==> config.mk <==
export PLATFORM = asap7
export DESIGN_NAME = bpred_table_init_ctrl
export DESIGN_NICKNAME = d
export VERILOG_FILES = /design/src/rtl/bpred_table_init_ctrl.sv
export SDC_FILE = /design/constraint.sdc
export NUM_CORES = 1
export LEC_CHECK = 0
export BUFFER_PORTS_ARGS = -buffer_cell BUFx2_ASAP7_75t_R
export CORE_UTILIZATION = 55
export CORNER = BC
export CTS_CLUSTER_DIAMETER = 20
export DETAILED_ROUTE_END_ITERATION = 10
export PLACE_DENSITY = 0.87
export RECOVER_POWER = 25
export SLEW_MARGIN = 10
export SYNTH_ARGS = -nofsm -noshare
export SYNTH_HDL_FRONTEND = slang
export SYNTH_SLANG_ARGS = --single-unit
export TNS_END_PERCENT = 30
==> constraint.sdc <==
# times in ps, capacitances in fF
create_clock -name clk -period 330 [get_ports clk]
set_input_delay 16.5 -clock clk [delete_from_list [all_inputs] [get_ports clk]]
set_output_delay 16.5 -clock clk [all_outputs]
set_load 10 [all_outputs]
==> src/rtl/bpred_table_init_ctrl.sv <==
// bpred_table_init_ctrl: clears BTB/BHT one entry per cycle, then optionally writes host preload beats.
module bpred_table_init_ctrl #(
  parameter int ENTRIES = 256,
  parameter int ADDR_W = 8,
  parameter int BTB_W = 40,
  parameter int BHT_W = 2,
  parameter logic [BTB_W-1:0] BTB_CLR = '0,
  parameter logic [BHT_W-1:0] BHT_CLR = 2'b01,
  parameter bit AUTO_INIT = 1'b1
) (
  input  logic              clk,
  input  logic              rst,
  input  logic              start,
  input  logic              preload_en,
  input  logic              pl_valid,
  output logic              pl_ready,
  input  logic [ADDR_W-1:0] pl_addr,
  input  logic [BTB_W-1:0]  pl_btb,
  input  logic [BHT_W-1:0]  pl_bht,
  input  logic              pl_last,
  output logic              tbl_we,
  output logic [ADDR_W-1:0] btb_addr,
  output logic [ADDR_W-1:0] bht_addr,
  output logic [BTB_W-1:0]  btb_init,
  output logic [BHT_W-1:0]  bht_init,
  output logic              pc_hold,
  output logic              busy,
  output logic              init_done
);
  typedef enum logic [2:0] {IDLE, CLEAR, PRELOAD, FLUSH, DONE} state_t;
  state_t state_q, state_d;
  logic [ADDR_W-1:0] cnt_q, cnt_d, addr_q, addr_d;
  logic [BTB_W-1:0] btb_q, btb_d;
  logic [BHT_W-1:0] bht_q, bht_d;
  logic pend_q, pend_d, we_q, we_d, ready_q, ready_d, busy_q, busy_d, hold_q, hold_d, done_q, done_d;
  logic acc, last_clr, clr_wr;
  assign acc = (state_q == PRELOAD) && pl_valid && ready_q;
  assign last_clr = cnt_q == ADDR_W'(ENTRIES - 1);
  always_comb begin
    state_d = state_q;
    cnt_d = cnt_q;
    pend_d = pend_q;
    if (state_q == IDLE && (start || pend_q)) begin
      state_d = CLEAR;
      cnt_d = '0;
      pend_d = 1'b0;
    end else if (state_q == DONE && start) begin
      state_d = CLEAR;
      cnt_d = '0;
    end else if (state_q == CLEAR) begin
      state_d = last_clr ? (preload_en ? PRELOAD : DONE) : CLEAR;
      cnt_d = last_clr ? cnt_q : cnt_q + 1'b1;
    end else if (state_q == PRELOAD && acc && pl_last) begin
      state_d = FLUSH;
    end else if (state_q == FLUSH) begin
      state_d = DONE;
    end
  end
  // Outputs are registered, so they are derived from the next state.
  always_comb begin
    clr_wr = state_d == CLEAR;
    we_d = clr_wr || acc;
    addr_d = clr_wr ? cnt_d : acc ? pl_addr : addr_q;
    btb_d = clr_wr ? BTB_CLR : acc ? pl_btb : btb_q;
    bht_d = clr_wr ? BHT_CLR : acc ? pl_bht : bht_q;
    ready_d = state_d == PRELOAD;
    busy_d = state_d inside {CLEAR, PRELOAD, FLUSH};
    hold_d = busy_d || (state_d == IDLE && pend_d);
    done_d = state_d == DONE;
  end
  always_ff @(posedge clk) begin
    if (rst) begin
      state_q <= IDLE;
      cnt_q <= '0;
      pend_q <= AUTO_INIT;
      we_q <= 1'b0;
      addr_q <= '0;
      btb_q <= '0;
      bht_q <= '0;
      ready_q <= 1'b0;
      busy_q <= 1'b0;
      hold_q <= AUTO_INIT;
      done_q <= 1'b0;
    end else begin
      state_q <= state_d;
      cnt_q <= cnt_d;
      pend_q <= pend_d;
      we_q <= we_d;
      addr_q <= addr_d;
      btb_q <= btb_d;
      bht_q <= bht_d;
      ready_q <= ready_d;
      busy_q <= busy_d;
      hold_q <= hold_d;
      done_q <= done_d;
    end
  end
  assign pl_ready = ready_q;
  assign tbl_we = we_q;
  assign btb_addr = addr_q;
  assign bht_addr = addr_q;
  assign btb_init = btb_q;
  assign bht_init = bht_q;
  assign pc_hold = hold_q;
  assign busy = busy_q;
  assign init_done = done_q;
endmodule

After elaboration in Yosys (flattened, before gate mapping)
Index checks and enable logic that the tools add are counted.
{"block": "totals", "regBits": 67, "in_bits": 56, "out_inout_bits": 63, "word_cells": 53}
{"block": "op_classes", "addsub": 1, "eq_ne": 9, "mux": 16, "reduce_logical": 15}
{"op": "8-bit 2-to-1 mux", "n": 6}
{"op": "3-bit 2-to-1 mux", "n": 7}
{"op": "3-bit by 2-bit equality test with 1-bit output, second input constant", "n": 4}
{"op": "8-bit by 1-bit adder with 8-bit output, second input constant", "n": 1}
{"op": "8-bit equality test, second input constant", "n": 1}
{"op": "1-bit logical AND", "n": 7}
{"op": "3-bit by 1-bit equality test with 1-bit output, second input constant", "n": 2}
{"op": "3-bit equality test, second input constant", "n": 2}
{"op": "3-bit logical NOT", "n": 2}
{"op": "1-bit logical OR", "n": 3}
{"op": "1-bit 2-to-1 mux", "n": 3}
{"op": "3-bit nonzero test", "n": 1}
{"op": "2-bit nonzero test", "n": 1}
{"op": "2-bit OR reduction", "n": 1}

Longest topological paths before layout
{"block": "logic_depth", "ltp_word": 12, "ltp_mapped": 8, "depth_no_buf": 6}

Worst setup path before layout
Ideal clock, no wire load.
{"block": "synth_timing", "path_kind": "flip-flop to flip-flop", "from": "reg cnt_q[4]", "to": "reg btb_q[1], in the netlist btb_init[1]", "setup_ps": 15.2, "arrival_time_ps": 209.7, "t_required_ps": 314.8, "path_slack_ps": 105.2, "stages_incl_launch_ff": 8, "path_buffers": 1, "synth_period_minus_slack_ps": 224.8, "path_cell_list": "DFFHQNx1 > OR4x1 > OR4x1 > OAI21x1 > AO211x2 > AND2x4 > BUFx6f > OA211x2"}
{"block": "synth_between", "elab_chain_len": 7}
{"element": "from (decl)", "line": "32", "text": "logic [ADDR_W-1:0] cnt_q, cnt_d, addr_q, addr_d;"}
{"element": "from (signal assigned)", "line": "86", "text": "cnt_q <= cnt_d;"}
{"element": "8-bit equality test", "line": "38", "text": "assign last_clr = cnt_q == ADDR_W'(ENTRIES - 1);"}
{"element": "3-bit 2-to-1 mux", "line": "51", "text": "state_d = last_clr ? (preload_en ? PRELOAD : DONE) : CLEAR;"}
{"element": "3-bit 2-to-1 mux", "line": "50", "text": "end else if (state_q == CLEAR) begin"}
{"element": "3-bit 2-to-1 mux", "line": "47", "text": "end else if (state_q == DONE && start) begin"}
{"element": "3-bit 2-to-1 mux", "line": "43", "text": "if (state_q == IDLE && (start || pend_q)) begin"}
{"element": "3-bit by 1-bit equality test with 1-bit output", "line": "61", "text": "clr_wr = state_d == CLEAR;"}
{"element": "2-bit OR reduction (no line)"}
{"element": "to (signal assigned)", "line": "90", "text": "btb_q <= btb_d;"}
{"element": "to (decl)", "line": "33", "text": "logic [BTB_W-1:0] btb_q, btb_d;"}
Every way passes these cells.
A chain may end at the register's enable or synchronous reset.

Worst setup path after layout
{"block": "layout_timing", "from": "reg state_q[0]", "to": "reg btb_q[31], in the netlist btb_init[31]"}
{"block": "layout_between", "elab_chain_len": 11, "word_cells_on_any_way": 18, "classes_between": "5 x eq/ne; 5 x mux; 8 x reduce/logical"}
{"element": "from (decl)", "line": "31", "text": "state_t state_q, state_d;"}
{"element": "from (signal assigned)", "line": "85", "text": "state_q <= state_d;"}
{"element": "3-bit by 2-bit equality test with 1-bit output", "line": "37, 53"}
{"element": "1-bit logical AND (2 in series)", "line": "37", "text": "assign acc = (state_q == PRELOAD) && pl_valid && ready_q;"}
{"element": "1-bit logical AND (2 in series)", "line": "53", "text": "end else if (state_q == PRELOAD && acc && pl_last) begin"}
{"element": "3-bit 2-to-1 mux", "line": "53"}
{"element": "3-bit 2-to-1 mux", "line": "50"}
{"element": "3-bit 2-to-1 mux", "line": "47"}
{"element": "3-bit 2-to-1 mux", "line": "43"}
{"element": "3-bit by 1-bit equality test with 1-bit output", "line": "61"}
{"element": "2-bit OR reduction (no line)"}
Several ways; a longest one is shown, not always the timed one.

==> results.cfg <==
[critical_path]
slowest_delay_ps = 79
cp.required_ps = 367
slowest_stage = OR5x2
crit_type = flip-flop to flip-flop
worst-path-buf-inv = 2
critical-path-top-delay-family = simple AND/OR/NAND/NOR gates
start_kind = flip-flop
endpoint_kind = flip-flop
crit_chain = INVx3 -> OR5x2 -> BUFx3 -> NAND2x1 -> OA211x2
cp_data_arrival_time_ps = 297
path_max_fanout = 33

[detailed_routing]
drt_iter0_markers = 119
drt_first_pass_iters = 4
route.detailed.drc = 0
drtAntennaViolNets = 0
routedWlPerCell_um = 1.74
vias_per_cell = 6.17
vias = 3648
totalWireLength_um = 1030

[timing]
fin_skew_ps = 3.56
setup_viol = 0
tightest_slew_ps = 115
relSlewSlack_pct = 64.0
period_share_pct = 78.8
tns_ps = 0
finalHoldViolCount = 0
min_period_ps = 260
slew_violations = 0
fmax_mhz = 3850
rsz0062_at_grt = no

[floorplanning]
die_w_um = 10.9
coreArea_um2 = 77.0
ioPinCount = 119
initial_core_util_pct = 57.1
row_count = 32
die_area_um2 = 120
die_h_um = 10.9

[global_routing]
track_usage_pct = 9.96
grt_pass1_wl_um = 1550
grt_max_degree = 43
gr-total-overflow = 0
grt_pass1_vias = 3395

[cts]
clock_tree.buffer_depth = 2
clk_pin_slew_ps = 25
cts_setup_buffers = 0
cts_sinks = 67
postCtsHoldBufs = 48
htreeDepth = 3
cts_root_buf = BUFx2
cts_tree = built
numCtsBuffers = 9
clk_latency_ps = 45
ctsResizeCount = 0

[worst_hold_path]
min-delay-path-class = input pin to flip-flop

[synthesis]
ys_seq_elements = 67
synth-simple-area-share_pct = 21.4
synth_area_um2 = 44.0
synthFlopType = DFFHQNx1
yosysWarnings = 1
synth_top_area_share_pct = 44.4
synth_comb_area_leader = simple AND/OR/NAND/NOR gates
yosys.area.top_type = DFFHQNx1
syn_nets = 402
syn_area_per_cell_um2 = 0.127
synthXorXnorAreaFrac_pct = 0.730
synth_seq_area_share_pct = 44.4
yosysUniqueCellTypes = 32
syn_inst = 346
synthAdderAreaFrac_pct = 0
synthArstFlopShare_pct = 0
synth_compound_area_share_pct = 20.5
synth_area_leaders = DFFHQNx1 44%, OA211x2 13%, NAND2x1 11%, INVx1 6.5%, AO21x1 3.0%

[cells_and_area]
seqCellArea_um2 = 19.5
areaGrowthSynthToFinish_pct = 35.9
multiInputGateArea_um2 = 18.7
layout.nets = 579
post-route-util_pct = 77.6
drive_gt1_share_pct = 53.1
nFillCells = 327
antenna_cells = 0

[pwr]
powerDensity_mw_per_mm2 = 12100
vdd_drop_max_mv = 4.96
p_leak_uw = 0.0374

[flow_run]
cap_violations = 0

[placed_design]
port_buffers = 118
place_congestion = 0.510
hpwl_um = 660

[outcome]
status = finished, final reports clean
-- registers in the layout, indices dropped and copies added (netlist names) --
name,cells
tbl_we,1
bht_addr,8
pc_hold,1
pend_q,1
init_done,1
busy,1
btb_init,40
state_q,3
cnt_q,8
bht_init,2
pl_ready,1
-- cells by family (layout without fill, tap and decap cells) --
group | Yosys count | count (layout)
AOI/OAI and AO/OA | 78 | 78
xor gates and xnor gates | 2 | 2
buffers and inverters | 95 | 276
DFF | 67 | 67
and+or+nand+nor | 104 | 104
-- where the power goes --
group,internal [uW],switching (uW),total [uW]
clock network,185,111,295
logic,47.9,61.8,110
registers,312,4.33,316
total,544,177,721
-- cells in the final DEF (no fill, tap or decap), types with 2 or more instances in the layout --
master,instances
BUFx3,2
OAI21x1,4
BUFx12,3
OR3x1,5
AOI221x1,2
INVx1,65
NAND2x1,56
DFFHQNx1,67
BUFx2,201
AND3x1,8
AND2x2,10
OA21x2,3
AOI21x1,2
NOR2x1,12
BUFx24,2
OR4x1,6
AND2x4,2
AO21x1,15
OA211x2,48
-- through the flow --
stage | instance area (um2) | total power (uW) | std cells | setup WS [ps] | hold slack [ps]
floorplan | 44.0 | 400 | 346 | 105 | 27.6
CTS | 57.8 | 715 | 565 | 76.4 | 0.0517
detailed placement | 52.0 | 418 | 502 | 73.5 | 32.2
finish | 59.7 | 721 | 591 | 70.0 | 1.81
global route | 59.7 | 735 | 591 | 63.4 | -0.468
global placement | 52.0 | 417 | 502 | 77.1 | 32.1
-- Yosys cell counts (2+ instances only) --
cell       n
OA211x2   48
AND2x2    10
OAI21x1    4
INVx1     65
NAND2x1   56
NOR2x1    12
AND2x4     2
AOI221x1   2
OR3x1      5
AOI21x1    2
DFFHQNx1  67
AND3x1     8
BUFx6f     6
OA21x2     3
AO21x1    15
OR4x1      6
BUFx4f     4
BUFx2     17
-- worst paths after layout --
kind	slack (ps)	depth (start not counted)	end	from
setup / recovery	70	5	btb_init[31]	state_q[0]
setup reg to reg	70	5	btb_init[31]	state_q[0]
hold / removal	2	3	btb_init[18]	pl_btb[18]
hold reg to reg	44	2	pend_q	pend_q
-- metal layers --
metal  up-vias  GRT usage [%]  wire length [um]
M6           0              0                 0
M4          78           3.02                95
M3         257           19.9               498
M7           -              0                 0
M2        1844           20.8               362
M1        1469              -                 -
M5           0           4.97                71
-- tightest hold or removal path: cells and delay by family --
kind                   cells  cell delay [ps]
buffers and inverters      2               22
AO/OA/AOI/OAI              1               21
-- area by class of cell --
type / instances / area share (%)
clock buffers: 15 / 3.93
well taps: 64 / 3.12
inverters: 66 / 4.88
flip-flops and latches: 67 / 32.7
repair buffers: 195 / 24.0
multi-input cells: 184 / 31.4
Power figures use the tool's default switching activity.
